$ cat src/rtl/ooo_pkg.sv
// Shared out-of-order core definitions: writeback payload and CDB sizing.
package ooo_pkg;

  localparam int unsigned WB_DATA_W    = 32;
  localparam int unsigned WB_ROB_DEPTH = 16;
  localparam int unsigned WB_TAG_W     = $clog2(WB_ROB_DEPTH);
  // CDB broadcast ports per cycle; the ROB and issue queue size their snoop logic from this.
  localparam int unsigned CDB_PORTS    = 2;

  typedef struct packed {
    logic [WB_TAG_W-1:0]  tag;
    logic [WB_DATA_W-1:0] data;
    logic                 exc;
  } wb_pkt_t;

endpackage

$ cat src/rtl/rr_multi_grant.sv
// Round-robin multi-grant: scans requests from ptr and grants up to MAX_GRANT of them.
module rr_multi_grant #(
  parameter int unsigned N         = 4,
  parameter int unsigned MAX_GRANT = 2
) (
  input  logic [N-1:0]                          req,
  input  logic [$clog2(N)-1:0]                  ptr,
  output logic [N-1:0]                          grant,
  output logic [MAX_GRANT-1:0][$clog2(N)-1:0]   slot_idx,
  output logic [MAX_GRANT-1:0]                  slot_vld,
  output logic                                  any_grant,
  output logic [$clog2(N)-1:0]                  last_off,
  output logic [$clog2(N)-1:0]                  next_ptr
);

  localparam int unsigned IDX_W = $clog2(N);
  localparam int unsigned SUM_W = IDX_W + 1;
  localparam int unsigned GC_W  = $clog2(MAX_GRANT + 1);

  logic [SUM_W-1:0] sum;
  logic [SUM_W-1:0] nsum;
  logic [IDX_W-1:0] idx;
  logic [GC_W-1:0]  gcnt;

  // Scan in rotated order, fill slots in scan order, remember the offset of the last grant.
  always_comb begin
    grant     = '0;
    slot_idx  = '0;
    slot_vld  = '0;
    any_grant = 1'b0;
    last_off  = '0;
    gcnt      = '0;
    sum       = '0;
    idx       = '0;
    for (int unsigned s = 0; s < N; s++) begin
      sum = {1'b0, ptr} + SUM_W'(s);
      if (sum >= SUM_W'(N)) sum = sum - SUM_W'(N);
      idx = sum[IDX_W-1:0];
      if (req[idx] && (gcnt < GC_W'(MAX_GRANT))) begin
        grant[idx] = 1'b1;
        for (int unsigned k = 0; k < MAX_GRANT; k++) begin
          if (gcnt == GC_W'(k)) begin
            slot_idx[k] = idx;
            slot_vld[k] = 1'b1;
          end
        end
        gcnt      = gcnt + GC_W'(1);
        any_grant = 1'b1;
        last_off  = IDX_W'(s);
      end
    end
  end

  // Pointer moves to the channel just past the last grant.
  always_comb begin
    nsum = {1'b0, ptr} + SUM_W'(last_off) + SUM_W'(1);
    if (nsum >= SUM_W'(N)) nsum = nsum - SUM_W'(N);
    next_ptr = nsum[IDX_W-1:0];
  end

endmodule

$ cat src/rtl/writeback_arbiter.sv
// Writeback stage: round-robin grants of FU results onto registered CDBs and the SB write port.
module writeback_arbiter
  import ooo_pkg::*;
#(
  parameter int unsigned DATA_WIDTH = WB_DATA_W,
  parameter int unsigned N_FU       = 4,
  parameter int unsigned NUM_CDB    = CDB_PORTS,
  parameter int unsigned ROB_DEPTH  = WB_ROB_DEPTH,
  parameter int unsigned CNT_W      = 16,
  localparam int unsigned TAG_W     = $clog2(ROB_DEPTH)
) (
  input  logic                                 clk,
  input  logic                                 rst,
  input  logic                                 flush_i,
  input  logic [N_FU-1:0]                      fu_valid_i,
  output logic [N_FU-1:0]                      fu_ready_o,
  input  logic [N_FU-1:0][TAG_W-1:0]           fu_tag_i,
  input  logic [N_FU-1:0][DATA_WIDTH-1:0]      fu_data_i,
  input  logic [N_FU-1:0]                      fu_exc_i,
  input  logic [N_FU-1:0]                      fu_is_store_i,
  input  logic                                 sb_ready_i,
  output logic [NUM_CDB-1:0]                   cdb_valid_o,
  output logic [NUM_CDB-1:0][TAG_W-1:0]        cdb_tag_o,
  output logic [NUM_CDB-1:0][DATA_WIDTH-1:0]   cdb_data_o,
  output logic [NUM_CDB-1:0]                   cdb_exc_o,
  output logic                                 sb_valid_o,
  output logic [TAG_W-1:0]                     sb_tag_o,
  output logic [DATA_WIDTH-1:0]                sb_data_o,
  output logic [CNT_W-1:0]                     conflict_cnt_o
);

  localparam int unsigned IDX_W = $clog2(N_FU);
  localparam logic [CNT_W-1:0] CNT_MAX = '1;

  logic [IDX_W-1:0]                rr_ptr;
  logic                            gate_c;
  logic [N_FU-1:0]                 cdb_req_c, sb_req_c, cdb_grant_c, sb_grant_c;
  logic [NUM_CDB-1:0][IDX_W-1:0]   cdb_idx_c;
  logic [NUM_CDB-1:0]              cdb_slot_vld_c;
  logic [0:0][IDX_W-1:0]           sb_idx_c;
  logic [0:0]                      sb_slot_vld_c;
  logic                            cdb_any_c, sb_any_c;
  logic [IDX_W-1:0]                cdb_off_c, sb_off_c, cdb_next_c, sb_next_c, rr_next_c;
  logic                            conflict_c;

  // Nothing is accepted during flush or reset; only stores see SB backpressure.
  assign gate_c     = ~flush_i & ~rst;
  assign cdb_req_c  = fu_valid_i & ~fu_is_store_i & {N_FU{gate_c}};
  assign sb_req_c   = fu_valid_i & fu_is_store_i & {N_FU{gate_c & sb_ready_i}};
  assign fu_ready_o = cdb_grant_c | sb_grant_c;
  assign conflict_c = ~flush_i & (|(fu_valid_i & ~fu_ready_o));

  rr_multi_grant #(.N(N_FU), .MAX_GRANT(NUM_CDB)) u_cdb_grant (
    .req       (cdb_req_c),
    .ptr       (rr_ptr),
    .grant     (cdb_grant_c),
    .slot_idx  (cdb_idx_c),
    .slot_vld  (cdb_slot_vld_c),
    .any_grant (cdb_any_c),
    .last_off  (cdb_off_c),
    .next_ptr  (cdb_next_c)
  );

  rr_multi_grant #(.N(N_FU), .MAX_GRANT(1)) u_sb_grant (
    .req       (sb_req_c),
    .ptr       (rr_ptr),
    .grant     (sb_grant_c),
    .slot_idx  (sb_idx_c),
    .slot_vld  (sb_slot_vld_c),
    .any_grant (sb_any_c),
    .last_off  (sb_off_c),
    .next_ptr  (sb_next_c)
  );

  // Next pointer follows whichever grant came later in scan order.
  always_comb begin
    rr_next_c = rr_ptr;
    if (cdb_any_c && sb_any_c) rr_next_c = (sb_off_c > cdb_off_c) ? sb_next_c : cdb_next_c;
    else if (cdb_any_c)        rr_next_c = cdb_next_c;
    else if (sb_any_c)         rr_next_c = sb_next_c;
  end

  // Round-robin pointer; flush restarts the scan at channel 0.
  always_ff @(posedge clk or posedge rst) begin
    if (rst)          rr_ptr <= '0;
    else if (flush_i) rr_ptr <= '0;
    else              rr_ptr <= rr_next_c;
  end

  // CDB broadcast registers; payload of an idle slot is left as is.
  always_ff @(posedge clk or posedge rst) begin
    if (rst) begin
      cdb_valid_o <= '0;
      cdb_tag_o   <= '0;
      cdb_data_o  <= '0;
      cdb_exc_o   <= '0;
    end else begin
      for (int unsigned k = 0; k < NUM_CDB; k++) begin
        cdb_valid_o[k] <= cdb_slot_vld_c[k];
        if (cdb_slot_vld_c[k]) begin
          cdb_tag_o[k]  <= fu_tag_i[cdb_idx_c[k]];
          cdb_data_o[k] <= fu_data_i[cdb_idx_c[k]];
          cdb_exc_o[k]  <= fu_exc_i[cdb_idx_c[k]];
        end
      end
    end
  end

  // SB write register; a store's exception flag is not forwarded.
  always_ff @(posedge clk or posedge rst) begin
    if (rst) begin
      sb_valid_o <= 1'b0;
      sb_tag_o   <= '0;
      sb_data_o  <= '0;
    end else begin
      sb_valid_o <= sb_slot_vld_c[0];
      if (sb_slot_vld_c[0]) begin
        sb_tag_o  <= fu_tag_i[sb_idx_c[0]];
        sb_data_o <= fu_data_i[sb_idx_c[0]];
      end
    end
  end

  // Saturating count of cycles where a valid channel went ungranted.
  always_ff @(posedge clk or posedge rst) begin
    if (rst)                                    conflict_cnt_o <= '0;
    else if (conflict_c && conflict_cnt_o != CNT_MAX) conflict_cnt_o <= conflict_cnt_o + CNT_W'(1);
  end

endmodule

$ cat config.mk
export PLATFORM = asap7
export DESIGN_NAME = writeback_arbiter
export DESIGN_NICKNAME = d
export VERILOG_FILES = /design/src/rtl/ooo_pkg.sv /design/src/rtl/rr_multi_grant.sv /design/src/rtl/writeback_arbiter.sv
export SDC_FILE = /design/constraint.sdc
export NUM_CORES = 1
export LEC_CHECK = 0
export BUFFER_PORTS_ARGS = -buffer_cell BUFx3_ASAP7_75t_R
export CAP_MARGIN = 20
export CORE_UTILIZATION = 39
export CORNER = BC
export DETAILED_ROUTE_END_ITERATION = 10
export HOLD_SLACK_MARGIN = 12.0
export PLACE_DENSITY = 0.61
export SYNTH_ARGS = -nofsm -noshare
export SYNTH_HDL_FRONTEND = slang
export SYNTH_SLANG_ARGS = --single-unit
$ cat constraint.sdc
# times in ps, capacitances in fF
create_clock -name clk -period 395 [get_ports clk]
set_clock_uncertainty 10 [all_clocks]
set_input_delay 19.75 -clock clk [delete_from_list [all_inputs] [get_ports clk]]
set_output_delay 19.75 -clock clk [all_outputs]
set_load 1 [all_outputs]
$ cat asap7_excerpts/config.mk
# Excerpt of asap7/config.mk
# A value set with ?= is a default, which the design's own settings replace.
export DONT_USE_CELLS          = *x1p*_ASAP7* *xp*_ASAP7*
export DONT_USE_CELLS          += SDF* ICG*
export IO_PLACER_H             ?= M4
export IO_PLACER_V             ?= M5
export PLACE_DENSITY ?= 0.60
export MIN_ROUTING_LAYER       ?= M2
export MIN_CLK_ROUTING_LAYER   ?= M4
export MAX_ROUTING_LAYER       ?= M7
$ cat asap7_excerpts/tech.lef
# Excerpt of asap7/lef/asap7_tech_1x_201209.lef
LAYER M1
  TYPE ROUTING ;
  DIRECTION VERTICAL ;
  PITCH 0.036 ;
  WIDTH 0.018 ;
END M1
LAYER M2
  TYPE ROUTING ;
  DIRECTION HORIZONTAL ;
  WIDTH 0.018 ;
  PITCH 0.045 0.036 ;
END M2
LAYER M3
  TYPE ROUTING ;
  DIRECTION VERTICAL ;
  PITCH 0.036 ;
  WIDTH 0.018 ;
END M3
LAYER M4
  TYPE ROUTING ;
  DIRECTION HORIZONTAL ;
  PITCH 0.048 ;
  WIDTH 0.024 ;
END M4
LAYER M5
  TYPE ROUTING ;
  DIRECTION VERTICAL ;
  PITCH 0.048 ;
  WIDTH 0.024 ;
END M5
LAYER M6
  TYPE ROUTING ;
  DIRECTION HORIZONTAL ;
  PITCH 0.064 ;
  WIDTH 0.032 ;
END M6
LAYER M7
  TYPE ROUTING ;
  DIRECTION VERTICAL ;
  PITCH 0.064 ;
  WIDTH 0.032 ;
  TYPE ROUTING ;
  DIRECTION VERTICAL ;
END M7
# Excerpt of asap7/lef/asap7sc7p5t_28_R_1x_220121a.lef
SITE asap7sc7p5t
  CLASS CORE ;
  SIZE 0.054 BY 0.270 ;
END asap7sc7p5t
$ cat asap7_excerpts/setRC.tcl
# Excerpt of asap7/setRC.tcl
# Resistance in kohm and capacitance in fF, per um of wire. Final timing uses extracted values instead.
set_layer_rc -layer M2 -resistance 4.62311E-02 -capacitance 1.84542E-01
set_layer_rc -layer M3 -resistance 3.63251E-02 -capacitance 1.53955E-01
set_layer_rc -layer M4 -resistance 2.03083E-02 -capacitance 1.89434E-01
set_layer_rc -layer M5 -resistance 1.93005E-02 -capacitance 1.71593E-01
set_layer_rc -layer M6 -resistance 1.18619E-02 -capacitance 1.76146E-01
set_layer_rc -layer M7 -resistance 1.25311E-02 -capacitance 1.47030E-01
set_wire_rc -signal -resistance 3.23151E-02 -capacitance 1.73323E-01
set_wire_rc -clock -resistance 5.13971E-02 -capacitance 1.44549E-01
$ cat asap7_excerpts/cells.lib
/* Excerpt of the cell library that the flow read, with its values unchanged. It holds, for a
   selection of cell families, the type with the most total area after synthesis (run 1). It also
   covers part of the worst setup path after synthesis (run 1). Some of that path's arcs have their
   delay table, in full. Further tables are examples, with their first few index points only. Units
   and nominal conditions, the same in each file, are given once. Other cells, attributes and tables
   are omitted. */
/* asap7/lib/NLDM/asap7sc7p5t_AO_RVT_FF_nldm_211120.lib.gz */
library (asap7sc7p5t_AO_RVT_FF_nldm_211120) {
  delay_model : table_lookup;
  capacitive_load_unit (1,ff);
  leakage_power_unit : "1pW";
  time_unit : "1ps";
  voltage_unit : "1V";
  nom_temperature : 0;
  nom_voltage : 0.77;
  operating_conditions (PVT_0P77V_0C) {
    process : 1;
    temperature : 0;
    voltage : 0.77;
  }
  lu_table_template (delay_template_7x7_x1) {
    variable_1 : input_net_transition;
    variable_2 : total_output_net_capacitance;
  }
  cell (AO21x1_ASAP7_75t_R) {
    area : 0.08748;
    leakage_power () {
      value : 82.0151;
    }
    pin (Y) {
      direction : output;
      function : "(A1 * A2) + (B)";
    }
    pin (A1) {
      direction : input;
      capacitance : 0.620008;
    }
    pin (A2) {
      direction : input;
      capacitance : 0.634173;
    }
    pin (B) {
      direction : input;
      capacitance : 0.634463;
    }
  }
  cell (AO21x2_ASAP7_75t_R) {
    area : 0.10206;
    pin (Y) {
      direction : output;
      function : "(A1 * A2) + (B)";
      timing () {
        related_pin : "A2";
        timing_sense : positive_unate;
        timing_type : combinational;
        cell_fall (delay_template_7x7_x1) {
          index_1 ("5, 10, 20, 40, 80, 160, 320");
          index_2 ("1.44, 2.88, 5.76, 11.52, 23.04, 46.08, 92.16");
          values ( \
            "16.7343, 19.2061, 23.3113, 30.533, 44.1168, 70.8559, 124.174", \
            "18.0613, 20.5338, 24.6547, 31.8668, 45.4693, 72.2183, 125.54", \
            "21.1075, 23.5467, 27.6445, 34.8209, 48.4105, 75.1648, 128.49", \
            "25.8621, 28.4088, 32.6052, 39.9467, 53.5583, 80.3119, 133.636", \
            "32.5199, 35.1963, 39.4532, 46.8562, 60.6122, 87.4001, 140.715", \
            "41.918, 44.8302, 49.3718, 56.8789, 70.5378, 97.3706, 150.884", \
            "55.5977, 58.8653, 63.8751, 71.8558, 85.725, 112.469, 165.646" \
          );
        }
      }
    }
    pin (A1) {
      direction : input;
      capacitance : 0.619635;
    }
    pin (A2) {
      direction : input;
      capacitance : 0.635558;
    }
    pin (B) {
      direction : input;
      capacitance : 0.635811;
    }
  }
}
/* asap7/lib/NLDM/asap7sc7p5t_INVBUF_RVT_FF_nldm_220122.lib.gz */
library (asap7sc7p5t_INVBUF_RVT_FF_nldm_211120) {
  lu_table_template (delay_template_7x7_x1) {
    variable_1 : input_net_transition;
    variable_2 : total_output_net_capacitance;
  }
  cell (BUFx6f_ASAP7_75t_R) {
    area : 0.1458;
    pin (Y) {
      direction : output;
      function : "A";
      timing () {
        related_pin : "A";
        timing_sense : positive_unate;
        timing_type : combinational;
        cell_fall (delay_template_7x7_x1) {
          index_1 ("5, 10, 20, 40, 80, 160, 320");
          index_2 ("2.88, 5.76, 11.52, 23.04, 46.08, 92.16, 184.32");
          values ( \
            "11.6621, 13.293, 16.0337, 20.8956, 30.1405, 48.369, 84.7359", \
            "13.3651, 14.9841, 17.745, 22.5971, 31.841, 50.0699, 86.4332", \
            "16.4406, 18.0847, 20.795, 25.6444, 34.9128, 53.1437, 89.5148", \
            "20.8547, 22.59, 25.426, 30.38, 39.6808, 57.9089, 94.2168", \
            "27.0463, 28.9333, 31.9833, 37.1106, 46.4456, 64.7215, 101.006", \
            "35.7222, 37.8226, 41.1084, 46.4533, 55.8543, 74.0139, 110.301", \
            "48.2373, 50.5824, 54.2681, 60.1279, 69.7688, 87.9994, 124.265" \
          );
        }
      }
    }
    pin (A) {
      direction : input;
      capacitance : 1.33316;
    }
  }
}
/* asap7/lib/NLDM/asap7sc7p5t_SIMPLE_RVT_FF_nldm_211120.lib.gz */
library (asap7sc7p5t_SIMPLE_RVT_FF_nldm_250407) {
  lu_table_template (delay_template_7x7) {
    variable_1 : input_net_transition;
    variable_2 : total_output_net_capacitance;
  }
  power_lut_template (power_template_7x7) {
    variable_1 : input_transition_time;
    variable_2 : total_output_net_capacitance;
  }
  cell (AND2x2_ASAP7_75t_R) {
    area : 0.08748;
    cell_leakage_power : 91.3895;
    leakage_power () {
      value : 91.3895;
    }
    pin (Y) {
      direction : output;
      function : "(A * B)";
      internal_power () {
        related_pin : "B";
        rise_power (power_template_7x7) {
          index_1 ("5, 10, 20");
          index_2 ("1.44, 2.88");
          values ( \
            "0.577474, 0.596758", \
            "0.568742, 0.585598", \
            "0.557753, 0.568179" \
          );
        }
      }
    }
    pin (A) {
      direction : input;
      capacitance : 0.565527;
    }
    pin (B) {
      direction : input;
      capacitance : 0.577011;
    }
  }
  cell (OR4x1_ASAP7_75t_R) {
    area : 0.10206;
    pin (Y) {
      direction : output;
      function : "(A) + (B) + (C) + (D)";
      timing () {
        related_pin : "D";
        timing_sense : positive_unate;
        timing_type : combinational;
        cell_fall (delay_template_7x7) {
          index_1 ("5, 10, 20, 40, 80, 160, 320");
          index_2 ("0.72, 1.44, 2.88, 5.76, 11.52, 23.04, 46.08");
          values ( \
            "25.4774, 28.3551, 33.0621, 40.9857, 55.1036, 82.0395, 135.341", \
            "26.2724, 29.148, 33.85, 41.7729, 55.8902, 82.8226, 136.125", \
            "27.7786, 30.6621, 35.3639, 43.2724, 57.4055, 84.3501, 137.654", \
            "30.1552, 33.0999, 37.8695, 45.8455, 59.9948, 86.9274, 140.229", \
            "33.5614, 36.5843, 41.473, 49.6212, 63.9987, 91.0379, 144.367", \
            "39.403, 42.5948, 47.7187, 56.1561, 70.6351, 97.8213, 151.307", \
            "50.4451, 53.9127, 59.4377, 68.282, 83.3181, 110.779, 164.325" \
          );
        }
      }
    }
    pin (A) {
      direction : input;
      capacitance : 0.65693;
    }
    pin (B) {
      direction : input;
      capacitance : 0.613645;
    }
    pin (C) {
      direction : input;
      capacitance : 0.612334;
    }
    pin (D) {
      direction : input;
      capacitance : 0.630443;
    }
  }
}
/* asap7/lib/NLDM/asap7sc7p5t_SEQ_RVT_FF_nldm_220123.lib */
library (asap7sc7p5t_SEQ_RVT_FF_nldm_220123) {
  power_lut_template (passive_power_template_7x1) {
    variable_1 : input_transition_time;
  }
  cell (DFFASRHQNx1_ASAP7_75t_R) {
    area : 0.37908;
    leakage_power () {
      value : 190.671;
    }
    pin (QN) {
      direction : output;
      function : "IQN";
    }
    pin (CLK) {
      direction : input;
      capacitance : 0.503152;
      internal_power () {
        when : "(!D * !RESETN * !SETN * !QN)";
        rise_power (passive_power_template_7x1) {
          index_1 ("5, 10, 20");
          values ( \
            "0.3345, 0.32966, 0.324972" \
          );
        }
      }
    }
    pin (D) {
      direction : input;
      capacitance : 0.623429;
    }
    pin (RESETN) {
      direction : input;
      capacitance : 0.802909;
    }
    pin (SETN) {
      direction : input;
      capacitance : 1.16446;
    }
    ff (IQN,IQNN) {
      clear : "!SETN";
      clocked_on : "CLK";
      next_state : "!D";
      preset : "!RESETN";
    }
  }
}
Word-level counts from Yosys, hierarchy flattened
Cells that the tools add are included.
W data, S select, Z words.
{"block": "classes", "n_addsub": 18, "order_cmp": 24, "n_eq_ne": 4, "muxes": 108, "bitwise_logic": 19, "reduce_logical": 17}
{"cell": "$bmux W32 S2", "n": 3}
{"cell": "$mux W32", "n": 3}
{"cell": "$mux W2", "n": 34}
{"cell": "$mux W4", "n": 14}
{"cell": "$mux W1", "n": 37}
{"cell": "$or A4 B4 Y4", "n": 7}
{"cell": "$bmux W4 S2", "n": 3}
{"cell": "$lt A2 B3 Y1 const B", "n": 7}
{"cell": "$and A4 B4 Y4", "n": 5}
{"cell": "$bmux W1 S2", "n": 10}
{"cell": "$add A16 B1 Y16 const B", "n": 1}
{"cell": "$ne A16 B16 Y1 const B", "n": 1}
{"cell": "$ge A3 B3 Y1 const B", "n": 5}
{"cell": "$logic_and A1 B1 Y1", "n": 12}
{"cell": "$sub A2 B1 Y2 const B", "n": 6}
{"cell": "$demux W1 S2", "n": 4}
{"cell": "$ge A2 B1 Y1 const B", "n": 4}
{"cell": "$not A4 Y4", "n": 2}
{"cell": "$add A2 B2 Y3", "n": 2}
{"cell": "$add A2 B2 Y3 const B", "n": 2}
{"cell": "$add A3 B1 Y3 const B", "n": 2}
{"cell": "$logic_not A2 Y1", "n": 3}
{"cell": "$eq A2 B1 Y1 const B", "n": 2}
{"cell": "$lt A2 B2 Y1 const B", "n": 2}
{"cell": "other kinds (13)", "n": 19}
{"block": "totals", "regBits": 131, "input_bits": 160, "out_inout_bits": 133, "wordCells": 202}

Depth between registers and ports, before layout
Gate-level depths: netlist (run 1).
{"block": "logic_depth", "ltp_word": 24, "ltp_mapped": 14, "ltp_nobuf": 9}

Modules after synthesis
A second synthesis (run 1) with hierarchy kept.
{"block": "hier_totals", "cells_unflattened": 1428, "hier_area_um2": 159.680}
{"mod": "writeback_arbiter", "n_inst": 1, "cells_per_inst": 1258, "area_each_um2": 141.995, "seq_area_each_um2": 49.659}
{"mod": "rr_multi_grant (u_cdb_grant)", "n_inst": 1, "cells_per_inst": 110, "area_each_um2": 11.518, "seq_area_each_um2": 0.000}
{"mod": "rr_multi_grant (u_sb_grant)", "n_inst": 1, "cells_per_inst": 60, "area_each_um2": 6.167, "seq_area_each_um2": 0.000}

Least setup slack after synthesis (run 1)
Ideal clock, no wire load.
{"block": "synth_timing", "path_kind": "input-to-reg", "start": "input port flush_i", "end": "register conflict_cnt_o[12]", "setup_time_ps": 15.2, "arrival_time_ps": 287.8, "t_required_ps": 369.8, "setup_slack_ps": 81.9, "path_stages": 12, "path_buffers": 3, "path_cell_list": "BUFx6f OR2x6 BUFx12f OR5x1 AO32x1 OA211x2 OR4x2 OA221x2 AO21x2 BUFx6f OR4x1 XNOR2x1"}
{"block": "synth_between", "elab_chain_len": 22, "elab_cells_between_ends": 63, "classes_between": "add/sub: 4; order compare: 6; mux: 30; bitwise: 15; reduce/logical: 8"}
{"item": "start, declared", "line_no": "writeback_arbiter.sv:14", "source": "input logic flush_i,"}
{"item": "$not A1 Y1 (*)", "line_no": "writeback_arbiter.sv:47", "source": "assign gate_c = ~flush_i & ~rst;"}
{"item": "$and A1 B1 Y1 (*)", "line_no": "writeback_arbiter.sv:47"}
{"item": "parallel branches: the longest is 14 deep, another holds $lt A1 B2 Y1"}
{"item": "$or A4 B4 Y4 (*)", "line_no": "writeback_arbiter.sv:50", "source": "assign fu_ready_o = cdb_grant_c | sb_grant_c;"}
{"item": "named net fu_ready_o[2]", "line_no": "writeback_arbiter.sv:16", "source": "output logic [N_FU-1:0] fu_ready_o,"}
{"item": "$not A4 Y4 (*)", "line_no": "writeback_arbiter.sv:51", "source": "assign conflict_c = ~flush_i & (|(fu_valid_i & ~fu_ready_o));"}
{"item": "$and A4 B4 Y4 (*)", "line_no": "writeback_arbiter.sv:51"}
{"item": "$reduce_or A4 Y1 (*)", "line_no": "writeback_arbiter.sv:51"}
{"item": "$and A1 B1 Y1 (*)", "line_no": "writeback_arbiter.sv:51"}
{"item": "$logic_and A1 B1 Y1 (*)", "line_no": "writeback_arbiter.sv:127", "source": "else if (conflict_c && conflict_cnt_o != CNT_MAX) conflict_cnt_o <= conflict_cnt_o + CNT_W'(1);"}
{"item": "end signal, assigned", "line_no": "writeback_arbiter.sv:127"}
{"item": "end, declared", "line_no": "writeback_arbiter.sv:29", "source": "output logic [CNT_W-1:0] conflict_cnt_o"}
Mark *: on every way through the listed nets, which the timed path passes. The select of a mux whose other input is x is not followed.
A chain may end at the register's enable or synchronous reset.

Worst setup path after layout (run 1)
{"block": "layout_timing", "start": "register rr_ptr[0]", "end": "register sb_data_o[11]"}
{"block": "layout_between", "elab_chain_len": 16, "elab_cells_between_ends": 48, "classes_between": "add/sub: 9; order compare: 7; mux: 29; reduce/logical: 3"}
{"item": "start, declared", "line_no": "writeback_arbiter.sv:35", "source": "logic [IDX_W-1:0] rr_ptr;"}
{"item": "start signal, assigned", "line_no": "writeback_arbiter.sv:87", "source": "else rr_ptr <= rr_next_c;"}
{"item": "parallel branches: the longest is 16 deep, another holds $add A2 B1 Y3"}
{"item": "end signal, assigned", "line_no": "writeback_arbiter.sv:119", "source": "sb_data_o <= fu_data_i[sb_idx_c[0]];"}
{"item": "end, declared", "line_no": "writeback_arbiter.sv:28", "source": "output logic [DATA_WIDTH-1:0] sb_data_o,"}
Parallel ways; which one is timed is not known. The select of a mux whose other input is x is not followed.

The excerpt's cells in the synthesized netlist (run 1)
{"cell": "DFFASRHQNx1", "n": 131, "total_area_um2": 49.659}
{"cell": "AND2x2", "n": 276, "total_area_um2": 24.144}
{"cell": "AO21x1", "n": 206, "total_area_um2": 18.021}
{"cell": "OR4x1", "n": 16, "total_area_um2": 1.633}
{"cell": "BUFx6f", "n": 2, "total_area_um2": 0.292}
{"cell": "AO21x2", "n": 1, "total_area_um2": 0.102}
{"cell": "types not in the excerpt (34)", "n": 817, "total_area_um2": 73.454}
{"cell": "all cells", "n": 1449, "total_area_um2": 167.306}

Worst setup path after synthesis (run 1), arc by arc
Ideal clock, no wire load.
{"block": "synth_launch", "path_kind": "input-to-reg", "port_arrival_ps": 19.8}
{"cell": "BUFx6f", "pins": "A to Y", "edge_in_out": "fall to fall", "input_slew_ps": 0.0, "fanout": 7, "load_cap_fF": 6.07, "cell_delay_ps": 11.7, "out_arrival_ps": 31.5}
{"cell": "OR2x6", "pins": "A to Y", "edge_in_out": "fall to fall", "input_slew_ps": 8.5, "fanout": 5, "load_cap_fF": 5.00, "cell_delay_ps": 20.6, "out_arrival_ps": 52.1}
{"cell": "BUFx12f", "pins": "A to Y", "edge_in_out": "fall to fall", "input_slew_ps": 10.0, "fanout": 10, "load_cap_fF": 5.94, "cell_delay_ps": 13.9, "out_arrival_ps": 66.0}
{"cell": "OR5x1", "pins": "E to Y", "edge_in_out": "fall to fall", "input_slew_ps": 6.6, "fanout": 5, "load_cap_fF": 3.25, "cell_delay_ps": 41.2, "out_arrival_ps": 107.2}
{"cell": "AO32x1", "pins": "A3 to Y", "edge_in_out": "fall to fall", "input_slew_ps": 24.4, "fanout": 1, "load_cap_fF": 0.57, "cell_delay_ps": 25.8, "out_arrival_ps": 133.0}
{"cell": "OA211x2", "pins": "A2 to Y", "edge_in_out": "fall to fall", "input_slew_ps": 8.2, "fanout": 1, "load_cap_fF": 0.61, "cell_delay_ps": 21.5, "out_arrival_ps": 154.5}
{"cell": "OR4x2", "pins": "C to Y", "edge_in_out": "fall to fall", "input_slew_ps": 9.2, "fanout": 2, "load_cap_fF": 1.94, "cell_delay_ps": 33.0, "out_arrival_ps": 187.5}
{"cell": "OA221x2", "pins": "B1 to Y", "edge_in_out": "fall to fall", "input_slew_ps": 13.3, "fanout": 2, "load_cap_fF": 1.21, "cell_delay_ps": 23.9, "out_arrival_ps": 211.4}
{"cell": "AO21x2", "pins": "A2 to Y", "edge_in_out": "fall to fall", "input_slew_ps": 9.5, "fanout": 4, "load_cap_fF": 3.26, "cell_delay_ps": 20.9, "out_arrival_ps": 232.4}
{"cell": "BUFx6f", "pins": "A to Y", "edge_in_out": "fall to fall", "input_slew_ps": 12.6, "fanout": 10, "load_cap_fF": 6.73, "cell_delay_ps": 16.2, "out_arrival_ps": 248.6}
{"cell": "OR4x1", "pins": "D to Y", "edge_in_out": "fall to fall", "input_slew_ps": 9.2, "fanout": 1, "load_cap_fF": 1.70, "cell_delay_ps": 29.9, "out_arrival_ps": 278.5}
{"cell": "XNOR2x1", "pins": "B to Y", "edge_in_out": "fall to rise", "input_slew_ps": 15.1, "fanout": 1, "load_cap_fF": 0.62, "cell_delay_ps": 9.3, "out_arrival_ps": 287.8}
{"block": "synth_path_end", "arrival_time_ps": 287.8, "t_required_ps": 369.8, "setup_slack_ps": 81.9}

==> run metrics, run 1 <==
post-route ant nets=0; Worst Setup Start Kind=register; clock root buffer=BUFx4; XOR/XNOR Fraction of Synth Area=1.61%; family with the most delay on the worst path=compound AO/OA/AOI/OAI gates; Warnings, synthesis=1; global-route wire length before repair=8340 um; Setup Slack @ Placement=~43 ps; simple-gate area share of the yosys netlist=31.9%; share of cells above drive strength 1=between 50% and 60%; crit path time final=400 ps; fin. max-slew vios=0; post-synthesis adder-cell area fraction=0.235%; Via Count=17741; final core utilization=58.0%; initial core utilization=roughly 39%; # fillers=~2300; CP max stage delay=58 ps; largest net degree at the start of global routing=76; area delta synth->final=47.0%; Leakage Power=150 nW; synthesized area=167 um2; post-synthesis compound-gate area fraction=a little over a quarter; vias in the first global route=between 15000 and 20000; Max Clk Rate=2500 MHz; Worst EP required=436 ps; final period utilization=101%; Num CTS Buffers=17; Rows=76; failing checks=setup timing; Vias/cell=6.95; Clk pin slew, worst setup/hold paths=~14 ps; Clock Sinks=131; Fin. Hold Viols=0; P per Cell Area=12500 nW/um2; iteration count of the initial detailed-routing pass=4; crit path kind=register to register; unrepaired setup endpoints after global routing=false; fin worst setup slack=-5.07 ps; CP max stage cell=OA211x2; syn_area_per_cell=0.115 um2; Unique masters post-synth=40; area share of the leading cell type in the synthesized netlist=29.7%; Core Box Area=424 um2; Die Ht=between 20 and 25 um; Routed WL per cell=2.21 um; H-tree Lvls=4; Syn Inst Count=1449; Least-Margin Pin Slew=approximately 190 ps; ordered list of cells on the worst path=BUFx4f, AND5x1, AND3x1, OR3x1, AOI211x1, AOI22x1, BUFx6f, OA211x2, OR3x1, BUFx2, OAI21x1, BUFx2; CP max FO=40; chip width=22.7 um; max_cap viols=0; port buffer count=292; detailed-route DRC error count=0; total congestion overflow=0; hold crit path type=input port to register; Post-CTS Setup Bufs=0; peak supply drop=5.48 mV; WP buf/inv=4; largest family of logic cells by synthesized area=simple AND/OR/NAND/NOR gates; flops & latches, synth=131; DP HPWL=3590 um; Final Wtd Congestion=roughly 0.57; Clock Latency Late Sink=between 60 and 70 ps; sequential share of the synthesized area=29.7%; Slew Limit Headroom=roughly two fifths; Post-Route WL=5640 um; Nets=2547; WHS=15.8 ps; Iteration-0 DRC Markers=298; outcome=complete, but fails checks; Ports=293; # diodes=0; CTS tree=built; area of the multi-input gates=roughly 100 um2; Crit. End Element=register; Total GRT Usage=12.9%; area leader, netlist=DFFASRHQNx1; Final Setup Violations=5; synth top area cells=DFFASRHQNx1, AND2x2, AO21x1; FF/Latch Area=49.7 um2; WP data arrival=441 ps; DIE AREA=just over 500 um2; clk buf depth=2
final timing paths:
check / start / end / slack [ps] / depth (start not counted)
worst min-delay path: fu_data_i[113] / sb_data_o[17]$_DFFE_PP0P_ / 16 / 8
worst min register to register: conflict_cnt_o[15]$_DFFE_PP0P_ / conflict_cnt_o[15]$_DFFE_PP0P_ / 33 / 1
worst max-delay path: rr_ptr[0]$_DFFE_PP0P_ / sb_data_o[11]$_DFFE_PP0P_ / -5 / 12
min in group asynchronous: rst / cdb_data_o[10]$_DFFE_PP0P_ / 24 / 7
max in group asynchronous: rst / cdb_data_o[58]$_DFFE_PP0P_ / 265 / 8
worst max register to register: rr_ptr[0]$_DFFE_PP0P_ / sb_data_o[11]$_DFFE_PP0P_ / -5 / 12
cell usage in the layout (no fill, tap or decap), types with 3 or more instances in the layout:
cell type and instances:
BUFx2 579, BUFx3 313, AND2x2 276, AO21x1 206
INVx1 179, DFFASRHQNx1 131, TIEHIx1 131, OR3x1 93
NAND2x1 92, OA211x2 87, NOR2x1 44, OAI21x1 40
AOI211x1 37, AND3x1 18, BUFx10 16, OR4x1 14
AND4x1 14, OA21x2 14, BUFx6f 14, XNOR2x1 9
OR5x1 8, XNOR2x2 7, AND5x1 7, OR3x4 7
INVx3 6, OR2x2 5, OR4x2 5, AO221x1 4
AOI21x1 4, AO32x1 4, BUFx12 4, NOR3x1 3
MAJx2 3, AO22x1 3
worst min-delay path: stages:
cell,delay [ps]
BUFx2,11
BUFx3,13
INVx1,5
OA211x2,18
OR3x1,11
BUFx2,12
OAI21x1,5
BUFx2,12
cells in the mapped netlist, drive strengths merged:
master / number
MAJ: 3
AO31: 2
OA221: 1
DFFASRHQN: 131
AO221: 5
NOR2: 44
OA22: 1
AOI211: 37
TIEHI: 1
AO32: 4
OA211: 87
INV: 180
AND5: 7
AND4: 15
AOI22: 2
AOI21: 4
AO22: 4
AND3: 18
NOR3: 3
AND2: 276
OR5: 8
NAND2: 93
BUF: 118
AOI221: 1
OR4: 19
OA21: 14
OAI21: 40
AO21: 207
OR3: 102
XNOR2: 16
OR2: 6
metrics by stage:
| step | total power, mW | TNS [ps] | cells | instance area, um2 |
|---|---|---|---|---|
| final | 3.06 | -9.81 | 2552 | 246 |
| after global routing | 3.17 | 0 | 2552 | 246 |
| after CTS | 2.98 | 0 | 2369 | 233 |
| after detailed placement | 2.15 | 0 | 1941 | 198 |
| after global placement | 2.15 | 0 | 1941 | 198 |
| after floorplan | 1.71 | 0 | 1579 | 173 |
state kept, by name, indices dropped and copies added, names as in the netlist:
name and count:
cdb_data_o 64, sb_data_o 32, cdb_tag_o 8, cdb_exc_o 2
sb_valid_o 1, cdb_valid_o 2, conflict_cnt_o 16, rr_ptr 2
sb_tag_o 4
report_power, final:
part	total, mW	internal [mW]	leakage [nW]	switching [mW]
clock network	0.582	0.345	4.99	0.237
registers	0.866	0.719	15.4	0.147
logic	1.62	0.955	130	0.661
metal layers:
layer  GRT usage, %  vias to the layer above  routed length (um)
M7                0                        -                   1
M6                0                        2                   0
M5             2.97                        2                 177
M4             3.84                      211                 693
M3             26.8                     1398                2800
M2             29.1                     9532                1960
M1                -                     6596                   -
kinds of logic after synthesis:
logic type                 Yosys count
DFF                                131
xor gates and xnor gates            16
other                                1
and+or+nand+nor                    591
adders and majority gates            3
buffers and inverters              298
AOI/OAI and AO/OA                  409
layout make-up:
type,instances,area share [%]
timing repair buffer,907,29.2
inverter,180,3.21
sequential,131,20.2
clock buffer,23,1.89
multi-input combinational,1019,41.0
clock inverter,9,0.397
tap,152,1.80
tie,131,2.33
what timing repair did:
action                                  CTS  global route
gates resized for setup                   0             2
endpoints found under the setup margin    0            11
endpoints found under the hold margin   186           100
hold buffers                            396           183
Note: power is estimated with default switching activity, not from simulation.
==> inputs of run 2 (changes only) <==
Settings changed: ABC_AREA from default to 1, CORE_UTILIZATION 39 to 55, PLACE_DENSITY 0.61 to 0.8, REMOVE_ABC_BUFFERS from default to 1.
==> run 2 against run 1 <==
Compared with the run above:
- the flow still finishes with violations (setup timing)
- critical path depth increased by 3
- fmax decreased by 5.8%
- register-to-register slack got worse by 25 ps
- sequential share of layout area decreased by 2.9 points
- core utilization increased by 26 points
- first-iteration DRC count increased by 33%
- cell count increased by 16%
- global-route usage increased by 3.7 points
- synthesized cell count increased by 15%
- routed wire length increased by 29%
- final area increased by 16%
- die area decreased by 18%
- critical path type unchanged
==> run metrics, run 2 <==
Synth Flop Type=DFFASRHQNx1; CP max FO=39 (-2.5%); Final Wtd Congestion=0.594 (+4.1%); Die Ht=20.6 um (-9.2%); fin. max-slew vios=0 (unchanged); post-route ant nets=0 (unchanged); Rows=68 (-11%); Via Count=21402 (+21%); Core Box Area=341 um2 (-20%); area share of the leading cell type in the synthesized netlist=26.0% (-3.7 points); Biggest register=cdb_data_o; Reg2Reg Setup Slack=-30 ps (-25 ps); ordered list of cells on the worst path=BUFx6f, NOR2x2, NOR2x2, BUFx3, AOI21x1, NOR2x2, NAND2x2, NOR2x2, AND2x2, BUFx5, NAND2x1, NOR2x1, NAND2x1, BUFx2, OAI21x1; M4 WL post-DR=1160 um (+67%); total congestion overflow=0 (unchanged); CTS tree=built; fin worst setup slack=-29.7 ps (-24.6 ps); M2 Wirelength=1870 um (-4.5%); Nets=2977 (+17%); area leader, netlist=DFFASRHQNx1; final period utilization=108% (+6.2 points); sequential share of the synthesized area=26.0% (-3.7 points); simple-gate area share of the yosys netlist=26.9% (-5.0 points); post-synthesis async set-or-reset flop share=100% (unchanged); family with the most delay on the worst path=simple AND/OR/NAND/NOR gates; clock root buffer=BUFx4; Syn Inst Count=1665 (+15%); Final Setup Violations=26 (+21); Least-Margin Pin Slew=168 ps (-23.9 ps); Iteration-0 DRC Markers=396 (+33%); flops & latches, synth=131 (unchanged); Hold EP=cdb_data_o[52]$_DFFE_PP0P_; unrepaired setup endpoints after global routing=true; Crit. End Element=register; DP HPWL=3690 um (+2.8%); area delta synth->final=50.2%; CP max stage cell=DFFASRHQNx1; Top Registers=cdb_data_o (64), sb_data_o (32), conflict_cnt_o (16); Stages on worst setup path=15 (+3); Fin. Hold Viols=0 (unchanged); crit path kind=register to register; Post-Route WL=7260 um (+29%); WP buf/inv=4 (unchanged); WP data arrival=474 ps (+33 ps); syn_area_per_cell=0.115 um2 (-0.75%); initial core utilization=55.9% (+17 points); Unique masters post-synth=30 (-25%); post-synthesis adder-cell area fraction=0% (-0.24 points); Worst Setup Start Kind=register; Setup Slack @ Placement=-26.8 ps (-69.8 ps); hold crit path type=input port to register; Clock Sinks=131 (unchanged); WHS=14.6 ps (-1.29 ps); CP max stage delay=53 ps (-4 ps); DR WL M3=3780 um (+35%); worst hold path startpoint=fu_data_i[116]; Warnings, synthesis=1 (unchanged); FF/Latch Area=49.7 um2 (unchanged); Routed WL per cell=2.45 um (+11%); detailed-route DRC error count=0 (unchanged); Max Clk Rate=2350 MHz (-5.8%); # fillers=1206 (-48%); Clk pin slew, worst setup/hold paths=12 ps (about the same); Num CTS Buffers=17 (unchanged); failing checks=setup timing; reg2reg end=rr_ptr[0]$_DFFE_PP0P_; Hold Path Cell Cnt=8 (unchanged); iteration count of the initial detailed-routing pass=4 (unchanged); vias in the first global route=17553 (+10%); Ports=293 (unchanged); max FFs per register=64 (unchanged); global-route wire length before repair=9130 um (+9.4%); post-synthesis compound-gate area fraction=34.0% (+7.4 points); chip width=20.6 um (-9.2%); largest net degree at the start of global routing=132 (+74%); max_cap viols=0 (unchanged); synthesized area=191 um2 (+14%); outcome=complete, but fails checks; most frequent cell after synthesis=AOI21x1; synth cell count leaders=AOI21x1, NAND2x1, INVx1, OAI21x1, DFFASRHQNx1; synth top area cells=DFFASRHQNx1, AOI21x1, NAND2x1; clk buf depth=2 (unchanged); Vias/cell=7.22 (+3.8%); DIE AREA=425 um2 (-18%); area of the multi-input gates=120 um2 (+19%); worst reg2reg startpoint=rr_ptr[0]$_DFFE_PP0P_; # diodes=0 (unchanged); crit path time final=425 ps (+24.6 ps); port buffer count=292 (unchanged); most frequent cells in the layout=BUFx2, AOI21x1, BUFx3; Clock Latency Late Sink=64 ps (-5 ps); XOR/XNOR Fraction of Synth Area=1.77% (+0.15 points); Worst EP required=444 ps (+8 ps); Total GRT Usage=16.6% (+3.7 points); worst r2r path cells=15 (+3); largest family of logic cells by synthesized area=compound AO/OA/AOI/OAI gates; H-tree Lvls=4 (unchanged); most used cell, CP=NOR2x2; Slew Limit Headroom=47.6% (+7.5 points); commonest non-fill, non-tap cell in the layout=BUFx2; share of cells above drive strength 1=45.1% (-11 points)
run 2: worst max-delay path by stage:
stage	slack [ps]	to	startpoint
floorplan	-746	cdb_data_o[32]$_DFFE_PP0P_	rst
global placement	-22	rr_ptr[0]$_DFFE_PP0P_	rr_ptr[1]$_DFFE_PP0P_
detailed placement	-27	cdb_data_o[23]$_DFFE_PP0P_	rr_ptr[1]$_DFFE_PP0P_
CTS	1	cdb_data_o[57]$_DFFE_PP0P_	rr_ptr[1]$_DFFE_PP0P_
global route	-31	rr_ptr[0]$_DFFE_PP0P_	rr_ptr[0]$_DFFE_PP0P_
finish	-30	rr_ptr[0]$_DFFE_PP0P_	rr_ptr[0]$_DFFE_PP0P_
run 2: metal layers:
metal	up-vias	GRT usage (%)	share of wire, %
M7	-	0.118	0
M6	0	0	0.014
M3	2561	35.7	52
M5	6	4.39	6.2
M1	7433	-	-
M2	10931	35.6	26
M4	471	4.83	16
run 2: what timing repair did:
item / in CTS / in global routing
hold endpoints to repair: 259 / 147
setup endpoints to repair: 69 / 112
cloned: 0 / 1
setup buffers: 3 / 24
hold buffers: 445 / 285
pin swaps: 1 / 9
resized for setup: 4 / 14
run 2: area by class of cell:
cell class | instances | share of cell area, %
Multi-Input combinational cell | 1141 | 41.8
Clock buffer | 22 | 1.52
Timing Repair Buffer | 1108 | 31.2
Clock inverter | 10 | 0.295
Tie cell | 131 | 2.00
Inverter | 287 | 4.52
Tap cell | 136 | 1.38
Sequential cell | 131 | 17.3
run 2: kinds of logic (layout without fill, tap and decap cells):
group                  count (synthesis)  count (layout)
XOR/XNOR                              21              21
buffers and inverters                392            1427
flip-flops                           131             131
AO/OA/AOI/OAI                        567             567
other                                  1             131
AND/OR/NAND/NOR                      553             553
run 2: worst min-delay path, stage by stage:
cell and delay [ps]:
BUFx2 11, BUFx2 13, BUFx3 12, BUFx2 13
INVx1 10, AOI21x1 9, OAI21x1 6, AOI21x1 7
run 2: through the flow:
step / cell area [um2] / TNS, ps / util, % / std cells
floorplan: 188 / -67493 / - / 1690
global placement: 224 / -665 / 65.7 / 2175
detailed placement: 224 / -1059 / 65.7 / 2175
CTS: 262 / 0 / 76.9 / 2655
global route: 287 / -340 / 84.0 / 2966
finish: 287 / -206 / 84.0 / 2966
Power of run 2 is left out: the tool's default activity adds up to more than one toggle a clock period on the data nets, which glitch-free logic cannot reach.
==> inputs of run 3 (changes only) <==
Settings changed: BUFFER_PORTS_ARGS -buffer_cell BUFx3_ASAP7_75t_R to -buffer_cell BUFx4_ASAP7_75t_R, CELL_PAD_IN_SITES_DETAIL_PLACEMENT from default to 1, CELL_PAD_IN_SITES_GLOBAL_PLACEMENT from default to 1, CORE_UTILIZATION 55 to 44, PLACE_DENSITY 0.8 to 0.83, SETUP_SLACK_MARGIN from default to 30.0.
==> run 3 against run 2 <==
Compared with the run above:
- the flow now finishes without violations
- global-route usage about the same
- register-to-register slack improved by 53 ps
- core utilization is 18 points lower
- non-clock buffer count shrank 141
- fmax rose by 14%
- final area fell by 1.1%
- flip-flop and latch count did not move
- die area grew 22%
- first-iteration DRC count fell by 30%
- count of clock-buffer cells in the layout fell by 3
- highest routed layer is now M7
==> run metrics, run 3 (synthesis gave the netlist of run 2 again) <==
Clock Sinks=131 (unchanged); share of cells above drive strength 1=42.7% (-2.4 points); area delta synth->final=48.6%; clock root buffer=BUFx4; Core Box Area=427 um2 (+25%); Via Count=20729 (-3.1%); iteration count of the initial detailed-routing pass=4 (unchanged); Routed WL per cell=2.98 um (+22%); CP max FO=14 (-64%); Die Ht=22.8 um (+11%); Slew Limit Headroom=21.2% (-26 points); initial core utilization=44.7% (-11 points); WP data arrival=411 ps (-63 ps); total congestion overflow=0 (unchanged); chip width=22.8 um (+11%); detailed-route DRC error count=0 (unchanged); Least-Margin Pin Slew=252 ps (+84.6 ps); CTS tree=built; Nets=2836 (-4.7%); clk buf depth=2 (unchanged); Layout Cells excl Fill=2841 (-4.2%); M2 Wirelength=2430 um (+30%); Final Setup Violations=0 (-100%); Vias/cell=7.30 (+1.1%); Ports=293 (unchanged); Fin. Hold Viols=0 (unchanged); Clock Latency Late Sink=66 ps (+2 ps); DIE AREA=521 um2 (+22%); Worst Setup Start Kind=register; Iteration-0 DRC Markers=278 (-30%); Final Wtd Congestion=0.572 (-3.7%); largest net degree at the start of global routing=75 (-43%); Num CTS Buffers=17 (unchanged); max_cap viols=0 (unchanged); final period utilization=94.0% (-14 points); max FFs per register=64 (unchanged); # fillers=3621 (+200%); Clk pin slew, worst setup/hold paths=14 ps (+2 ps); Total GRT Usage=16.6% (-0.046 points); hold crit path type=input port to asynchronous set/reset pin; Biggest register=cdb_data_o; crit path time final=371 ps (-53.4 ps); dpl cells=2185 (+0.46%); Rows=76 (+12%); Top Registers=cdb_data_o (64), sb_data_o (32), conflict_cnt_o (16); M4 WL post-DR=1070 um (-7.8%); final setup TNS=0 ps (+206 ps); crit path kind=register to register; vias in the first global route=18696 (+6.5%); post-route ant nets=0 (unchanged); port buffer count=292 (unchanged); H-tree Lvls=4 (unchanged); unrepaired setup endpoints after global routing=true; fin. max-slew vios=0 (unchanged); most frequent cells in the layout=BUFx2, AOI21x1, NAND2x1; Post-Route WL=8460 um (+17%); DP HPWL=4240 um (+15%); DR WL M3=4510 um (+19%); # diodes=0 (unchanged); Max Clk Rate=2690 MHz (+14%); Worst EP required=435 ps (-9 ps); outcome=finished, final reports clean; global-route wire length before repair=10900 um (+20%); Crit. End Element=register; commonest non-fill, non-tap cell in the layout=BUFx2
## run 3: cell count changes in the layout (fill, tap and decap cells not counted), moves of 5 or more
cell | before | now
BUFx4 | 1 | 292
BUFx3 | 345 | 87
NAND2x1 | 341 | 335
BUFx6f | 23 | 28
BUFx2 | 730 | 545
NAND2x2 | 3 | 9
## run 3: worst paths after layout
| check | startpoint | endpoint | slack [ps] | cells past startpoint |
|---|---|---|---|---|
| min | rst | sb_data_o[1]$_DFFE_PP0P_ | 8 | 5 |
| min in group clk | fu_data_i[1] | cdb_data_o[1]$_DFFE_PP0P_ | 15 | 7 |
| max reg2reg | rr_ptr[0]$_DFFE_PP0P_ | cdb_data_o[48]$_DFFE_PP0P_ | 24 | 18 |
| max in group asynchronous | rst | cdb_data_o[43]$_DFFE_PP0P_ | 270 | 6 |
| min reg2reg | cdb_data_o[34]$_DFFE_PP0P_ | cdb_data_o[34]$_DFFE_PP0P_ | 41 | 2 |
| max | rr_ptr[0]$_DFFE_PP0P_ | cdb_data_o[48]$_DFFE_PP0P_ | 24 | 18 |
## run 3: metal layers
layer	GRT usage, %	part of all wire [%]
M2	33.4	29
M6	0	0.047
M5	4.21	5.2
M7	0.171	0.17
M4	4.67	13
M3	37.5	53
## run 3: what timing repair did
action | CTS | global route
setup endpoints to repair | 131 | 131
setup buffers | 12 | 60
hold buffers | 447 | 99
gates resized for setup | 9 | 33
endpoints found under the hold margin | 186 | 105
pin swaps | 5 | 22
cloned | 2 | 3
## run 3: worst max-delay path: stages, from the launching register on
cell and delay (ps):
DFFASRHQNx1 55, INVx3 21, NOR2x2 17, NOR2x2 18
BUFx3 23, AOI21x1 12, INVx1 13, NAND2x1 14
AOI21x1 16, OAI21x1 16, NOR2x2 14, NOR2x1 13
AOI21x1 11, BUFx6f 18, INVx3 10, BUFx6f 20
NAND2x1 16, AOI21x1 14, AOI21x1 14
## run 3: per-stage QoR
| stage | instance area, um2 | hold slack, ps | setup WS, ps | utilization [%] |
|---|---|---|---|---|
| global placement | 229 | 31.8 | -17.7 | 53.6 |
| CTS | 269 | -12.3 | 30.0 | 63.0 |
| floorplan | 188 | 13.2 | -746 | - |
| global route | 283 | 12.7 | 15.9 | 66.5 |
| finish | 283 | 8.33 | 23.7 | 66.5 |
| detailed placement | 229 | 32.7 | -25.3 | 53.6 |
## run 3: layout make-up
| type | instances | area, um2 | area share (%) |
|---|---|---|---|
| Clock inverter | 13 | 1.59 | 0.561 |
| Sequential cell | 131 | 49.7 | 17.5 |
| Clock buffer | 19 | 3.83 | 1.35 |
| Inverter | 287 | 13.0 | 4.58 |
| Timing Repair Buffer | 967 | 84.8 | 29.9 |
| Tie cell | 131 | 5.73 | 2.02 |
| Tap cell | 152 | 4.43 | 1.56 |
| Multi-Input combinational cell | 1141 | 120 | 42.5 |
Power of run 3 is left out for the same reason.
